The PDK used here is ASAP7 with modified .lib files: the timing, capacitance and power values were changed, while the .lef, .gds and wire RC files are unchanged. All results below are for the modified .lib, and differ from what the original PDK gives.

--- src/rtl/mux2_reg.sv ---
// Two-input word selector: a zero-latency combinational output plus a
// registered copy with a valid flag for pipelined consumers.
module mux2_reg #(
  parameter int               WIDTH       = 32,
  parameter logic [WIDTH-1:0] RESET_VALUE = '0
) (
  input  logic             clk,
  input  logic             rst_n,
  input  logic [WIDTH-1:0] a,
  input  logic [WIDTH-1:0] b,
  input  logic             sel,
  input  logic             in_valid,
  output logic [WIDTH-1:0] mux_out,
  output logic [WIDTH-1:0] mux_out_q,
  output logic             out_valid
);

  logic [WIDTH-1:0] w_sel;
  logic [WIDTH-1:0] r_mux_q;
  logic             r_vld;

  assign w_sel   = sel ? b : a;
  assign mux_out = w_sel;

  // The data word holds its last captured value across idle cycles, so a
  // consumer that misses out_valid still sees the most recent accepted word.
  always_ff @(posedge clk or negedge rst_n) begin
    if (!rst_n) begin
      r_mux_q <= RESET_VALUE;
      r_vld   <= 1'b0;
    end else begin
      r_vld <= in_valid;
      if (in_valid) begin
        r_mux_q <= w_sel;
      end
    end
  end

  assign mux_out_q = r_mux_q;
  assign out_valid = r_vld;

endmodule

--- config.mk ---
export PLATFORM = asap7
export DESIGN_NAME = mux2_reg
export DESIGN_NICKNAME = d
export VERILOG_FILES = /design/src/rtl/mux2_reg.sv
export SDC_FILE = /design/constraint.sdc
export NUM_CORES = 1
export LEC_CHECK = 0
export ABC_AREA = 1
export BUFFER_PORTS_ARGS = -buffer_cell BUFx2_ASAP7_75t_R
export CELL_PAD_IN_SITES_DETAIL_PLACEMENT = 1
export CELL_PAD_IN_SITES_GLOBAL_PLACEMENT = 1
export CORE_MARGIN = 1
export CORE_UTILIZATION = 35
export CORNER = TC
export CTS_CLUSTER_DIAMETER = 30
export CTS_CLUSTER_SIZE = 25
export DETAILED_ROUTE_END_ITERATION = 16
export PLACE_DENSITY = 0.86
export REMOVE_ABC_BUFFERS = 1
export SLEW_MARGIN = 30
export SYNTH_ARGS = -nofsm -noshare
export SYNTH_HDL_FRONTEND = slang
export SYNTH_SLANG_ARGS = --single-unit
export TC_NLDM_LIB_FILES = /design/modified/asap7sc7p5t_AO_RVT_TT_nldm_211120.lib /design/modified/asap7sc7p5t_INVBUF_RVT_TT_nldm_220122.lib /design/modified/asap7sc7p5t_OA_RVT_TT_nldm_211120.lib /design/modified/asap7sc7p5t_SIMPLE_RVT_TT_nldm_211120.lib /design/modified/asap7sc7p5t_SEQ_RVT_TT_nldm_220123.lib
export TNS_END_PERCENT = 30
--- constraint.sdc ---
# times in ps, capacitances in fF
create_clock -name clk -period 120 [get_ports clk]
set_input_delay 24 -clock clk [delete_from_list [all_inputs] [get_ports clk]]
set_output_delay 24 -clock clk [all_outputs]
set_load 2 [all_outputs]
--- asap7_excerpts/config.mk ---
# From asap7/config.mk (excerpt)
# The design's config.mk overrides what is set with ?=.
export DONT_USE_CELLS          = *x1p*_ASAP7* *xp*_ASAP7*
export DONT_USE_CELLS          += SDF* ICG*
export PLACE_DENSITY ?= 0.60
export MIN_ROUTING_LAYER       ?= M2
export MIN_CLK_ROUTING_LAYER   ?= M4
export MAX_ROUTING_LAYER       ?= M7
--- asap7_excerpts/tech.lef ---
# From asap7/lef/asap7_tech_1x_201209.lef (excerpt)
LAYER M2
  TYPE ROUTING ;
  DIRECTION HORIZONTAL ;
  WIDTH 0.018 ;
  PITCH 0.045 0.036 ;
END M2
LAYER M3
  TYPE ROUTING ;
  DIRECTION VERTICAL ;
  PITCH 0.036 ;
  WIDTH 0.018 ;
END M3
LAYER M4
  TYPE ROUTING ;
  DIRECTION HORIZONTAL ;
  PITCH 0.048 ;
  WIDTH 0.024 ;
END M4
LAYER M5
  TYPE ROUTING ;
  DIRECTION VERTICAL ;
  PITCH 0.048 ;
  WIDTH 0.024 ;
END M5
LAYER M6
  TYPE ROUTING ;
  DIRECTION HORIZONTAL ;
  PITCH 0.064 ;
  WIDTH 0.032 ;
END M6
LAYER M7
  TYPE ROUTING ;
  DIRECTION VERTICAL ;
  PITCH 0.064 ;
  WIDTH 0.032 ;
  TYPE ROUTING ;
  DIRECTION VERTICAL ;
END M7
# From asap7/lef/asap7sc7p5t_28_R_1x_220121a.lef (excerpt)
SITE asap7sc7p5t
  CLASS CORE ;
  SIZE 0.054 BY 0.270 ;
END asap7sc7p5t
--- asap7_excerpts/setRC.tcl ---
# From asap7/setRC.tcl (excerpt)
# kohm/um and fF/um, for estimates until the routed wires are extracted.
set_layer_rc -layer M2 -resistance 4.62311E-02 -capacitance 1.84542E-01
set_layer_rc -layer M3 -resistance 3.63251E-02 -capacitance 1.53955E-01
set_layer_rc -layer M4 -resistance 2.03083E-02 -capacitance 1.89434E-01
set_layer_rc -layer M5 -resistance 1.93005E-02 -capacitance 1.71593E-01
set_layer_rc -layer M6 -resistance 1.18619E-02 -capacitance 1.76146E-01
set_layer_rc -layer M7 -resistance 1.25311E-02 -capacitance 1.47030E-01
set_wire_rc -signal -resistance 3.23151E-02 -capacitance 1.73323E-01
set_wire_rc -clock -resistance 5.13971E-02 -capacitance 1.44549E-01
--- asap7_excerpts/modified/cells.lib ---
/* modified .lib (not the original values) */
/* An excerpt, not the whole library; the values are the modified ones that the flow read. It holds,
   for a selection of cell families, the type with the most total area after synthesis of run 1.
   Some cells of the worst setup path after layout of run 1 are included. Delay tables are given for
   some arcs of that path, cut to the rows and columns near its slews and loads. The other tables
   are samples, cut to their first index points. All files have the units and conditions of the
   first. Everything else is left out. */
/* /design/modified/asap7sc7p5t_AO_RVT_TT_nldm_211120.lib (modified) */
library (asap7sc7p5t_AO_RVT_TT_nldm_211120) {
  delay_model : table_lookup;
  capacitive_load_unit (1,ff);
  leakage_power_unit : "1pW";
  time_unit : "1ps";
  voltage_unit : "1V";
  nom_voltage : 0.7;
  lu_table_template (delay_template_7x7_x1) {
    variable_1 : input_net_transition;
    variable_2 : total_output_net_capacitance;
  }
  power_lut_template (power_template_7x7_x1) {
    variable_1 : input_transition_time;
    variable_2 : total_output_net_capacitance;
  }
  cell (AO31x2_ASAP7_75t_R) {
    area : 0.23328;
    leakage_power () {
      value : 93.2227;
    }
    pin (Y) {
      direction : output;
      function : "(A1 * A2 * A3) + (B)";
      timing () {
        related_pin : "A1";
        timing_sense : positive_unate;
        timing_type : combinational;
        cell_rise (delay_template_7x7_x1) {
          index_1 ("5, 10");
          index_2 ("1.44, 2.88, 5.76");
          values ( \
            "13.7857, 16.2454, 20.5073", \
            "14.688, 17.1428, 21.4045" \
          );
        }
      }
      internal_power () {
        related_pin : "B";
        when : "(!A1 * !A2 * !A3)";
        rise_power (power_template_7x7_x1) {
          index_1 ("5, 10");
          index_2 ("1.44, 2.88, 5.76");
          values ( \
            "0.288878, 0.305852, 0.321376", \
            "0.27086, 0.286777, 0.304911" \
          );
        }
      }
    }
    pin (A1) {
      direction : input;
      capacitance : 1.18509;
      rise_capacitance : 1.17216;
      fall_capacitance : 1.18509;
    }
    pin (A2) {
      direction : input;
      capacitance : 1.10311;
      rise_capacitance : 1.10311;
      fall_capacitance : 1.10102;
    }
    pin (A3) {
      direction : input;
      capacitance : 1.0921;
      rise_capacitance : 1.0921;
      fall_capacitance : 1.08906;
    }
    pin (B) {
      direction : input;
      capacitance : 0.975599;
      rise_capacitance : 0.975599;
      fall_capacitance : 0.974284;
    }
  }
}
/* /design/modified/asap7sc7p5t_INVBUF_RVT_TT_nldm_220122.lib (modified) */
library (asap7sc7p5t_INVBUF_RVT_TT_nldm_211120) {
  lu_table_template (delay_template_7x7_x1) {
    variable_1 : input_net_transition;
    variable_2 : total_output_net_capacitance;
  }
  cell (BUFx12f_ASAP7_75t_R) {
    area : 0.26244;
    leakage_power () {
      value : 638.465;
    }
    pin (Y) {
      direction : output;
      function : "A";
    }
    pin (A) {
      direction : input;
      capacitance : 3.11603;
      rise_capacitance : 3.11603;
      fall_capacitance : 3.11408;
    }
  }
  cell (BUFx3_ASAP7_75t_R) {
    area : 0.08748;
    pin (Y) {
      direction : output;
      function : "A";
      timing () {
        related_pin : "A";
        timing_sense : positive_unate;
        timing_type : combinational;
        cell_rise (delay_template_7x7_x1) {
          index_1 ("5, 10, 20, 40");
          index_2 ("1.44, 2.88");
          values ( \
            "12.5754, 14.5493", \
            "14.0286, 15.9925", \
            "16.7274, 18.6719", \
            "21.0142, 23.0166" \
          );
        }
      }
    }
    pin (A) {
      direction : input;
      capacitance : 0.837355;
      rise_capacitance : 0.837355;
      fall_capacitance : 0.837323;
    }
  }
  cell (INVx1_ASAP7_75t_R) {
    area : 0.04374;
    leakage_power () {
      value : 29.6721;
    }
    pin (Y) {
      direction : output;
      function : "!A";
      timing () {
        related_pin : "A";
        timing_sense : negative_unate;
        timing_type : combinational;
        cell_rise (delay_template_7x7_x1) {
          index_1 ("20, 40");
          index_2 ("0.72, 1.44");
          values ( \
            "11.941, 15.7267", \
            "16.1606, 21.3196" \
          );
        }
      }
    }
    pin (A) {
      direction : input;
      capacitance : 0.539337;
      rise_capacitance : 0.539337;
      fall_capacitance : 0.539093;
    }
  }
}
/* /design/modified/asap7sc7p5t_SIMPLE_RVT_TT_nldm_211120.lib (modified) */
library (asap7sc7p5t_SIMPLE_RVT_TT_nldm_211120) {
  lu_table_template (delay_template_7x7_x1) {
    variable_1 : input_net_transition;
    variable_2 : total_output_net_capacitance;
  }
  power_lut_template (power_template_7x7_x1) {
    variable_1 : input_transition_time;
    variable_2 : total_output_net_capacitance;
  }
  cell (AND2x4_ASAP7_75t_R) {
    area : 0.1458;
    leakage_power () {
      value : 140.799;
    }
    pin (Y) {
      direction : output;
      function : "(A * B)";
      timing () {
        related_pin : "A";
        timing_sense : positive_unate;
        timing_type : combinational;
        cell_rise (delay_template_7x7_x1) {
          index_1 ("5, 10");
          index_2 ("2.88, 5.76, 11.52");
          values ( \
            "19.4424, 23.1073, 29.509", \
            "20.6778, 24.3501, 30.7517" \
          );
        }
      }
    }
    pin (A) {
      direction : input;
      capacitance : 1.32967;
      rise_capacitance : 1.32967;
      fall_capacitance : 1.30018;
    }
    pin (B) {
      direction : input;
      capacitance : 1.28234;
      rise_capacitance : 1.28109;
      fall_capacitance : 1.28234;
    }
  }
  cell (NAND2x2_ASAP7_75t_R) {
    area : 0.1458;
    leakage_power () {
      value : 142.327;
    }
    pin (Y) {
      direction : output;
      function : "(!A) + (!B)";
      timing () {
        related_pin : "A";
        timing_sense : negative_unate;
        timing_type : combinational;
        cell_rise (delay_template_7x7_x1) {
          index_1 ("5, 10, 20");
          index_2 ("1.44, 2.88, 5.76");
          values ( \
            "8.2464, 10.6753, 15.2476", \
            "9.6012, 11.997, 16.712", \
            "12.5169, 14.952, 19.6287" \
          );
        }
      }
      internal_power () {
        related_pin : "B";
        rise_power (power_template_7x7_x1) {
          index_1 ("5, 10, 20");
          index_2 ("1.44, 2.88, 5.76");
          values ( \
            "0.448402, 0.465606, 0.483687", \
            "0.430557, 0.446506, 0.460091", \
            "0.411997, 0.423151, 0.437884" \
          );
        }
      }
    }
    pin (A) {
      direction : input;
      capacitance : 2.13348;
      rise_capacitance : 2.13348;
      fall_capacitance : 2.05077;
    }
    pin (B) {
      direction : input;
      capacitance : 2.26387;
      rise_capacitance : 2.26234;
      fall_capacitance : 2.26387;
    }
  }
  cell (NOR2x1_ASAP7_75t_R) {
    area : 0.08748;
    leakage_power () {
      value : 57.444;
    }
    pin (Y) {
      direction : output;
      function : "(!A * !B)";
      timing () {
        related_pin : "A";
        timing_sense : negative_unate;
        timing_type : combinational;
        cell_rise (delay_template_7x7_x1) {
          index_1 ("5, 10");
          index_2 ("0.72, 1.44, 2.88");
          values ( \
            "8.64141, 11.2537, 16.3999", \
            "10.0414, 12.6743, 17.8473" \
          );
        }
      }
    }
    pin (A) {
      direction : input;
      capacitance : 1.1816;
      rise_capacitance : 1.13722;
      fall_capacitance : 1.1816;
    }
    pin (B) {
      direction : input;
      capacitance : 1.20027;
      rise_capacitance : 1.20027;
      fall_capacitance : 1.19736;
    }
  }
  cell (OR2x2_ASAP7_75t_R) {
    area : 0.08748;
    leakage_power () {
      value : 85.606;
    }
    pin (Y) {
      direction : output;
      function : "(A) + (B)";
      timing () {
        related_pin : "A";
        timing_sense : positive_unate;
        timing_type : combinational;
        cell_rise (delay_template_7x7_x1) {
          index_1 ("5, 10");
          index_2 ("1.44, 2.88");
          values ( \
            "13.0831, 15.4687", \
            "14.3305, 16.7274" \
          );
        }
      }
    }
    pin (A) {
      direction : input;
      capacitance : 0.633396;
      rise_capacitance : 0.619322;
      fall_capacitance : 0.633396;
    }
    pin (B) {
      direction : input;
      capacitance : 0.650955;
      rise_capacitance : 0.650955;
      fall_capacitance : 0.649449;
    }
  }
  cell (TIEHIx1_ASAP7_75t_R) {
    area : 0.04374;
    leakage_power () {
      value : 0.385807;
    }
    pin (H) {
      direction : output;
      function : "1";
    }
  }
}
/* /design/modified/asap7sc7p5t_SEQ_RVT_TT_nldm_220123.lib (modified) */
library (asap7sc7p5t_SEQ_RVT_TT_nldm_220123) {
  lu_table_template (delay_template_7x7) {
    variable_1 : input_net_transition;
    variable_2 : total_output_net_capacitance;
  }
  power_lut_template (passive_power_template_7x1) {
    variable_1 : input_transition_time;
  }
  cell (DFFASRHQNx1_ASAP7_75t_R) {
    area : 0.37908;
    leakage_power () {
      value : 207.76;
    }
    pin (QN) {
      direction : output;
      function : "IQN";
      timing () {
        related_pin : "CLK";
        timing_sense : non_unate;
        timing_type : rising_edge;
        cell_fall (delay_template_7x7) {
          index_1 ("10, 20");
          index_2 ("1.44, 2.88, 5.76");
          values ( \
            "53.2735, 61.3614, 73.3133", \
            "56.263, 64.3525, 76.3066" \
          );
        }
      }
    }
    pin (CLK) {
      direction : input;
      capacitance : 0.578624;
      rise_capacitance : 0.578624;
      fall_capacitance : 0.57637;
      internal_power () {
        when : "(!D * !RESETN * !SETN * !QN)";
        rise_power (passive_power_template_7x1) {
          index_1 ("5, 10, 20");
          values ( \
            "0.309736, 0.306365, 0.300704" \
          );
        }
      }
    }
    pin (D) {
      direction : input;
      capacitance : 0.702099;
      rise_capacitance : 0.702099;
      fall_capacitance : 0.698444;
    }
    pin (RESETN) {
      direction : input;
      capacitance : 0.924737;
      rise_capacitance : 0.924737;
      fall_capacitance : 0.921655;
    }
    pin (SETN) {
      direction : input;
      capacitance : 1.34931;
      rise_capacitance : 1.34655;
      fall_capacitance : 1.34931;
    }
    ff (IQN,IQNN) {
      clear : "!SETN";
      clocked_on : "CLK";
      next_state : "!D";
      preset : "!RESETN";
    }
  }
}
(results with the modified .lib)
# Yosys cells after proc, flatten, opt, wreduce, memory -nomap -nowiden
# Index checks and enable logic that the tools add are counted.
dict set report word_totals {
  mem_count 0
  rom_bits 0
  out_inout_bits 65
  regBits 33
  latch_bits 0
  ramBits 0
}
dict set report op_classes {
  reduce_logical 0
  n_eq_ne 0
  mux 1
  bitwise_logic 0
  n_mul 0
  n_div 0
  n_lt_le_gt_ge 0
  shift 0
  addsub 0
}
# op count
set op_table {}
lappend op_table {{$mux 32} 1}

# Logic depth before layout (Yosys ltp)
# Gate-level depths: netlist of run 1.
dict set report depth {
  depth_word 1
  mapped_depth 4
  ltp_nobuf 3
}

# Worst setup path after synthesis of run 1
# No wires, ideal clock.
dict set report synth_timing {
  kind {input-to-output}
  startpoint {input port sel}
  endpoint {output port mux_out[22]}
  path_buffers 2
  path_slack_ps -1.0
  arrival_time_ps 97.0
  t_required_ps 96.0
  stages 4
  cell_sequence {BUFx12f -> BUFx12f -> OR2x2 -> AND2x4}
}
dict set report synth_between {
  elab_chain_cells 1
}
# element line_no
set synth_rtl {}
lappend synth_rtl {{start, declared} 11} ;# input logic sel,
lappend synth_rtl {{$mux 32} 22} ;# assign w_sel = sel ? b : a;
lappend synth_rtl {{end, declared} 13} ;# output logic [WIDTH-1:0] mux_out,
# Every way passes these cells.

# Final worst setup path of run 1
dict set report layout_timing {
  startpoint {register r_mux_q[17], in the netlist mux_out_q[17]}
  endpoint {output port mux_out_q[17]}
}
# element line_no
set layout_lines {}
lappend layout_lines {{start, declared} 19} ;# logic [WIDTH-1:0] r_mux_q;
lappend layout_lines {{start signal, assigned} 34} ;# r_mux_q <= w_sel;
lappend layout_lines {{end, declared} 14} ;# output logic [WIDTH-1:0] mux_out_q,
# No word-level cell between the ends.

# Use of the excerpt's cells after synthesis of run 1
# cell_type count total_area_um2
set synth_cell_usage {}
lappend synth_cell_usage {DFFASRHQNx1 33 12.510}
lappend synth_cell_usage {AO31x2 32 7.465}
lappend synth_cell_usage {NAND2x2 32 4.666}
lappend synth_cell_usage {AND2x4 31 4.520}
lappend synth_cell_usage {INVx1 65 2.843}
lappend synth_cell_usage {NOR2x1 32 2.799}
lappend synth_cell_usage {OR2x2 28 2.449}
lappend synth_cell_usage {BUFx12f 7 1.837}
lappend synth_cell_usage {BUFx3 1 0.087}
lappend synth_cell_usage {TIEHIx1 1 0.044}
lappend synth_cell_usage {{other types (5)} 11 1.196}
lappend synth_cell_usage {{all cells} 273 40.416}

# Slew, load and delay along the final worst setup path of run 1
# With extracted wires. A load is pins plus wire; the timer also models wire resistance, so a delay can differ from the table's value at that load.
dict set report layout_path_start {
  kind {reg-to-output}
  launch_clock_arrival_ps 46.6
}
# cell_type pins edge_in_out input_wire_delay_ps in_slew_ps fanout output_load_fF arc_delay_ps t_out_ps
set layout_path_arcs {}
lappend layout_path_arcs {DFFASRHQNx1 CLK->QN rise->fall 0.0 19.5 2 1.86 58.4 104.9}
lappend layout_path_arcs {INVx1 A->Y fall->rise 0.3 28.1 1 1.20 16.5 121.7}
lappend layout_path_arcs {BUFx3 A->Y rise->rise 0.1 18.7 1 2.35 17.5 139.3}
dict set report layout_path_end {
  arrival_time_ps 139.5
  t_required_ps 96.0
  path_slack_ps -43.5
}

(results with the modified .lib)
==> results of run 1 <==
-- flip-flops by register name, indices dropped and copies added, names as in the netlist --
signal,count
mux_out_q,32
out_valid,1
-- report_power, final --
part / total (mW) / internal, mW / switching [mW]
logic: 0.870 / 0.614 / 0.256
clock network: 0.416 / 0.285 / 0.132
registers: 0.374 / 0.350 / 0.0236
-- routing by layer --
layer | vias up | global-route usage, % | wire (um)
M1 | 1299 | - | -
M2 | 1699 | 15.17 | 352
M3 | 191 | 18.35 | 563
M4 | 59 | 4.154 | 122
M5 | 0 | 2.157 | 43
M6 | 0 | 0 | 0
M7 | - | 0 | 0
-- stage by stage --
stage | setup TNS (ps) | total power [mW] | hold WS [ps]
final | -1930 | 1.659 | 2.276
after global routing | -2250 | 1.702 | -0.1317
after CTS | -1947 | 1.627 | 3.065
after detailed placement | -2025 | 1.084 | 42.58
after global placement | -1888 | 1.073 | 41.62
after floorplan | 0 | 0.7227 | 5.165
-- layout make-up --
class	instances	area share [%]
inverter	65	4.411
clock inverter	1	0.06717
multi-input combinational	160	34.98
sequential	33	19.21
tie	33	2.217
tap	78	3.493
timing repair buffer	240	34.21
clock buffer	7	1.411
-- worst paths after layout --
check	startpoint	end	cells past startpoint
min	rst_n	mux_out_q[14]	3
max in group asynchronous	rst_n	mux_out_q[24]	3
min reg2reg	mux_out_q[31]	mux_out_q[31]	2
min in group clk	a[19]	mux_out_q[19]	3
max reg2reg	mux_out_q[23]	mux_out_q[23]	4
max	mux_out_q[17]	mux_out_q[17]	2
-- cells by family after synthesis --
| family | Yosys count | share of synthesized area (%) |
|---|---|---|
| AND/OR/NAND/NOR | 128 | 37.09 |
| AO/OA/AOI/OAI | 32 | 18.47 |
| flip-flops | 33 | 30.95 |
| other | 1 | 0.1082 |
| buffers and inverters | 79 | 13.38 |
-- cell usage in the layout (no fill, tap or decap), types with 17 or more instances in the layout --
cell type    instances
BUFx3              131
BUFx2               84
INVx1               64
DFFASRHQNx1         33
TIEHIx1             33
NAND2x2             32
AND2x4              32
NOR2x1              32
AO31x2              32
OR2x2               27
BUFx6f              17
-- tightest hold or removal path, stage by stage --
cell and delay [ps]:
BUFx2 11, BUFx2 14, BUFx6f 28
-- timing repair --
action	4_1_cts	5_1_grt
hold buffers	1	0
pin swaps	14	4
gates cloned	3	0
endpoints found under the setup margin	65	76
gates resized for setup	83	5
endpoints found under the hold margin	33	0
setup buffers	16	13
==> reports/metrics.csv, run 1 <==
metric;value;unit
ys_warn_count;1;
drt_wl_total;1081;um
dieArea;162.4;sq um
start_util;35.90;%
synth_top_area_share;30.95;%
multi_input_area;22.77;sq um
p_leak;38.18;nW
critPathSlowestCell;DFFASRHQNx1;
fin_nets;606;
clockBufferDepth;2;
area_growth;61.11;%
worstMarginPinSlew;87.55;ps
cts_buffers;5;
dp_cells;576;
grt_overflow_total;0;
clk_pin_slew;20;ps
ys_types;15;
netlist_area;40.42;sq um
floorplan.rows;39;
synth_commonest_cells;INVx1, DFFASRHQNx1, AO31x2, NAND2x2, NOR2x1;
critical_path_arrival;140;ps
cp.required;96;ps
async_reset_ff_share;100.0;%
ys.flop_type;DFFASRHQNx1;
worst_slack;-43.55;ps
grt_use_total;8.201;%
crit_path_start_kind;register;
drt_iter0_drc;30;
fin_worst_skew;0;ps
utilization;57.83;%
grt_pass1_wl;1687;um
dr.pass1.iters;4;
io_pins;133;
finalMaxSlewViolations;0;
stdcell_count;617;
avgSynthCellArea;0.1480;sq um
rsz0062_at_grt;true;
status;complete, but fails checks;
cts.sink_count;33;
finalHoldViolCount;0;
crit_chain;INVx1 > BUFx3;
cts_root_buf;BUFx4;
worst_path_dominant_cell_family;flip-flops;
insertedDiodeCount;0;
maxCapViolCount;0;
fin_crit_sh;136.3;%
cp_max_fo;2;
tritoncts;built;
setup_viol_count_final;70;
cp_num_buf_inv;2;
yosysSeqAreaShare;30.95;%
portBuffers;132;
fillers;827;
slowest_delay;58;ps
power_density;25480;nW/um^2
ys_ff_latch;33;
clk_latency;47;ps
antenna_left;0;
maxSlewHeadroom;72.64;%
cp-end-kind;output pin;
dp_hpwl;852.3;um
dpl-instance-area;58.42;sq um
ir_drop;11200;uV
path_class;reg -> out;
rrSetupSlack;-15;ps
max_freq;6.114;GHz
htree_levels;2;
preCtsSetupSlack;-48.50;ps
violations;setup timing;
synth_area_leader_cell;DFFASRHQNx1;
seqCellArea;12.51;sq um
gp_congestion;0.5298;
grt_pass1_vias;3435;
die_w;12.75;um
vias_per_cell;5.264;
drive_gt1_share;69.94;%
drcViolationCount;0;
synth.most_common_cell;INVx1;
grt_max_degree;36;
final_area;65.11;sq um
min_period;163.5;ps
hold_class;in -> async;
synth_cells;273;
routedWlPerCell;1.752;um
synthTopCellsByArea;DFFASRHQNx1, AO31x2, NAND2x2;
core_area;112.6;sq um
vias;3248;
die_h;12.75;um
No activity file was read; power rests on OpenSTA's default activity.
==> inputs of run 2 (changes only) <==
--- a/config.mk
+++ b/config.mk
@@ -7,7 +7,8 @@
 export LEC_CHECK = 0
 export ABC_AREA = 1
 export BUFFER_PORTS_ARGS = -buffer_cell BUFx2_ASAP7_75t_R
-export CELL_PAD_IN_SITES_DETAIL_PLACEMENT = 1
+export CAP_MARGIN = 25
+export CELL_PAD_IN_SITES_DETAIL_PLACEMENT = 0
 export CELL_PAD_IN_SITES_GLOBAL_PLACEMENT = 1
 export CORE_MARGIN = 1
 export CORE_UTILIZATION = 35
(results with the modified .lib)
==> reports/metrics.csv, run 2 (synthesized netlist as in run 1, its figures left out) <==
metric;value;unit
status;complete, but fails checks;
violations;setup timing;
vias;3089;
grt_overflow_total;0;
clk_pin_slew;20;ps
largest_register_ffs;32;
vias_per_cell;5.015;
grt_util_m4;4.008;%
grt-busiest-layer;M2;
gr-usage-m3;13.45;%
cts.sink_count;33;
fin_crit_sh;135.4;%
cp.required;96;ps
core_area;112.6;sq um
clk_latency;45;ps
dp_hpwl;699.6;um
area_growth;62.16;%
drt_iter0_drc;50;
cp_num_buf_inv;2;
maxCapViolCount;0;
grt_pass1_vias;3232;
path_class;reg -> out;
cts_buffers;5;
start_util;35.90;%
grt_use_total;6.933;%
floorplan.rows;39;
finalHoldViolCount;0;
hold_class;in -> async;
maxSlewHeadroom;81.02;%
rsz0062_at_grt;true;
gp_congestion;0.5298;
worst_slack;-42.43;ps
htree_levels;2;
setup_viol_count_final;67;
clockBufferDepth;2;
routedWlPerCell;1.455;um
worstMarginPinSlew;60.74;ps
final_cell_mix;BUFx3, BUFx2, INVx1;
drive_gt1_share;69.52;%
stdcell_count;616;
fillers;567;
die_h;12.75;um
insertedDiodeCount;0;
antenna_left;0;
dp_cells;576;
finalMaxSlewViolations;0;
critPathSlowestCell;DFFASRHQNx1;
portBuffers;132;
slowest_delay;58;ps
fin_nets;606;
fin_worst_skew;0;ps
min_period;162.4;ps
io_pins;133;
cp-end-kind;output pin;
max_freq;6.156;GHz
multi_input_area;22.77;sq um
crit_chain;INVx1 > BUFx3;
seqCellArea;12.51;sq um
cts_root_buf;BUFx4;
layout_commonest_cell;BUFx3;
tritoncts;built;
dieArea;162.4;sq um
die_w;12.75;um
grt_max_degree;36;
p_leak;38.82;nW
critical_path_arrival;138;ps
use_m2;14.44;%
worst_path_dominant_cell_family;flip-flops;
grt_pass1_wl;1472;um
power_density;24160;nW/um^2
dr.pass1.iters;4;
final_area;65.54;sq um
drcViolationCount;0;
crit_path_start_kind;register;
ir_drop;10550;uV
cp_max_fo;2;
drt_wl_total;896;um
dpl-instance-area;58.42;sq um
## run 2: cell types whose count changed in the layout (fill, tap and decap cells not counted), sizes merged
cell	before	now
BUF	247	246
## run 2: layout make-up
| type | count | share of cell area (%) |
|---|---|---|
| tie cells | 33 | 2.202 |
| repair buffers | 240 | 35.04 |
| multi-input cells | 160 | 34.75 |
| flip-flops and latches | 33 | 19.09 |
| inverters | 65 | 4.338 |
| clock buffers | 6 | 1.046 |
| clock inverters | 1 | 0.06674 |
| well taps | 78 | 3.471 |
## run 2: report_power, final
part / leakage (nW) / switching (mW) / total, mW / internal, mW
clock: 0.667 / 0.120 / 0.324 / 0.204
sequential: 4.19 / 0.0227 / 0.373 / 0.350
combinational: 34.0 / 0.253 / 0.886 / 0.634
total: 38.8 / 0.395 / 1.58 / 1.19
## run 2: worst register-to-register path: cells and delay by family (launching register included)
family / cells / stage delay, ps
flip-flops: 1 / 58
buffers and inverters: 2 / 34
AO/OA/AOI/OAI: 1 / 17
AND/OR/NAND/NOR: 1 / 10
## run 2: worst paths after layout
kind                            cells past startpoint       endpoint  slack (ps)     startpoint
worst max register to register                      4  mux_out_q[17]         -12  mux_out_q[17]
worst min-delay path                                3  mux_out_q[14]           2          rst_n
worst min register to register                      2  mux_out_q[21]          61  mux_out_q[21]
min in group clk                                    3  mux_out_q[19]           9          a[19]
max in group asynchronous                           3  mux_out_q[15]          94          rst_n
worst max-delay path                                2  mux_out_q[23]         -42  mux_out_q[23]
## run 2: metal layers
metal / routed length (um) / vias to the layer above
M1: - / 1298
M2: 327 / 1538
M3: 403 / 195
M4: 119 / 58
M5: 46 / 0
M6: 0 / 0
M7: 0 / -
## run 2: stage by stage
stage | TNS, ps | util [%] | hold slack (ps) | setup WS, ps | power, mW
2_1_floorplan | 0 | - | 5.165 | 21.32 | 0.7227
3_3_place_gp | -1888 | 51.89 | 41.62 | -45.59 | 1.073
3_5_place_dp | -1946 | 51.89 | 41.61 | -49.04 | 1.077
4_1_cts | -1855 | 56.77 | 3.610 | -43.82 | 1.544
5_1_grt | -2127 | 58.21 | 2.104 | -47.60 | 1.626
6_report | -1837 | 58.21 | 1.558 | -42.43 | 1.583
## run 2: repair_timing
action,CTS,global route
resized for setup,98,4
hold endpoints to repair,33,0
hold buffers,1,0
pin swaps,19,9
cloned,3,0
setup endpoints to repair,65,76
setup buffers,13,16
==> inputs of run 3 (changes only) <==
==> constraint.sdc (replaced) <==
# times in ps, capacitances in fF
create_clock -name clk -period 120 [get_ports clk]
set_input_delay 24 -clock clk [delete_from_list [all_inputs] [get_ports clk]]
set_output_delay 24 -clock clk [all_outputs]
set_load 1 [all_outputs]
(results with the modified .lib)
==> reports/metrics.csv, run 3 (synthesized netlist as in run 1, its figures left out) <==
metric;value;unit
clockBufferDepth;2;
tritoncts;built;
clk_latency;45;ps
slowest_delay;59;ps
cp_max_fo;2;
cts_buffers;5;
violations;setup timing;
routedWlPerCell;1.444;um
dp_hpwl;719;um
path_class;reg -> out;
worstMarginPinSlew;64.57;ps
cp-end-kind;output pin;
rsz0062_at_grt;true;
die_w;12.75;um
io_pins;133;
rr_startpoint;mux_out_q[23];
finalHoldViolCount;0;
critical_path_arrival;137;ps
cp-startpoint;mux_out_q[4];
htree_levels;2;
fillers;572;
grt_pass1_wl;1429;um
grt_max_degree;34;
critical_path_depth;2;
min_period;160.8;ps
drt_wl_total;882;um
critPathSlowestCell;DFFASRHQNx1;
vias;3039;
endpoint;mux_out_q[4];
final_cell_mix;BUFx3, BUFx2, INVx1;
finalMaxSlewViolations;0;
worst_path_dominant_cell_family;flip-flops;
top_layer;M5;
floorplan.rows;39;
insertedDiodeCount;0;
drive_gt1_share;69.42;%
max_freq;6.220;GHz
rr_endpoint;mux_out_q[23];
grt_use_total;6.795;%
start_util;35.90;%
ir_drop;13380;uV
fin_worst_skew;0;ps
grt_pass1_vias;3099;
cts_root_buf;BUFx4;
power_density;23640;nW/um^2
gp_congestion;0.5299;
drcViolationCount;0;
cp_num_buf_inv;2;
p_leak;36.30;nW
hold_class;in -> async;
crit_chain;INVx1 > BUFx3;
fin_nets;601;
area_growth;57.32;%
clk_pin_slew;18;ps
antenna_left;0;
vias_per_cell;4.974;
worst_slack;-40.78;ps
dpl-instance-area;58.31;sq um
final_area;63.58;sq um
die_h;12.75;um
grt_overflow_total;0;
utilization;56.47;%
setup_viol_count_final;65;
status;complete, but fails checks;
crit_path_start_kind;register;
dr.pass1.iters;3;
cp.required;96;ps
maxSlewHeadroom;79.82;%
portBuffers;132;
drt_iter0_drc;13;
core_area;112.6;sq um
wl_m3;407;um
largest_register_ffs;32;
routed-wl-m4;98;um
fin_crit_sh;134.0;%
dieArea;162.4;sq um
cts.sink_count;33;
wl_m2;329;um
layout_commonest_cell;BUFx3;
reg2regPathDepth;3;
rrSetupSlack;1;ps
maxCapViolCount;0;
-- run 3: layout make-up --
class / instances / area (sq um) / share of cell area (%)
tie: 33 / 1.443 / 2.270
timing repair buffer: 235 / 21.01 / 33.04
sequential: 33 / 12.51 / 19.67
inverter: 65 / 2.843 / 4.471
clock inverter: 1 / 0.04374 / 0.06879
clock buffer: 6 / 0.6853 / 1.078
multi-input combinational: 160 / 22.77 / 35.82
tap: 78 / 2.274 / 3.577
-- run 3: power by group --
part,leakage (nW),switching [mW],internal (mW)
clock network,0.667,0.119,0.204
registers,4.19,0.0231,0.351
logic,31.4,0.223,0.584
total,36.3,0.365,1.14
-- run 3: worst register-to-register path, stage delays in order, from the launching register on --
cell and delay, ps:
DFFASRHQNx1 58, BUFx3 20, NOR2x1 11, AO31x2 17
-- run 3: timing repair --
action	4_1_cts	5_1_grt
endpoints found under the hold margin	33	0
resized for setup	70	7
hold buffers	1	0
setup endpoints to repair	65	69
cloned	1	0
pin swaps	20	8
setup buffers	13	13
-- run 3: stage by stage --
stage / total power [mW] / setup slack, ps / std cells / hold slack (ps) / TNS [ps]
after floorplan: 0.6979 / 21.32 / 291 / 5.165 / 0
after global placement: 1.045 / -43.82 / 576 / 41.66 / -1948
after detailed placement: 1.051 / -44.12 / 576 / 42.09 / -1999
after CTS: 1.474 / -42.65 / 598 / 2.442 / -1977
after global routing: 1.550 / -47.69 / 611 / 0.8227 / -2206
final: 1.503 / -40.78 / 611 / 2.305 / -1923
-- run 3: worst min path at each step --
stage | slack, ps | end | depth (start not counted)
floorplan | 5 | mux_out_q[0] | 0
global placement | 42 | mux_out_q[14] | 2
detailed placement | 42 | mux_out_q[14] | 2
CTS | 2 | mux_out_q[14] | 3
global route | 0.8 | mux_out_q[30] | 3
finish | 2 | mux_out_q[14] | 3
-- run 3: per-layer routing --
layer | global-route usage, % | vias up
M2 | 13.98 | 1537
M7 | 0 | -
M5 | 2.333 | 0
M1 | - | 1288
M3 | 13.04 | 156
M4 | 4.178 | 58
M6 | 0 | 0
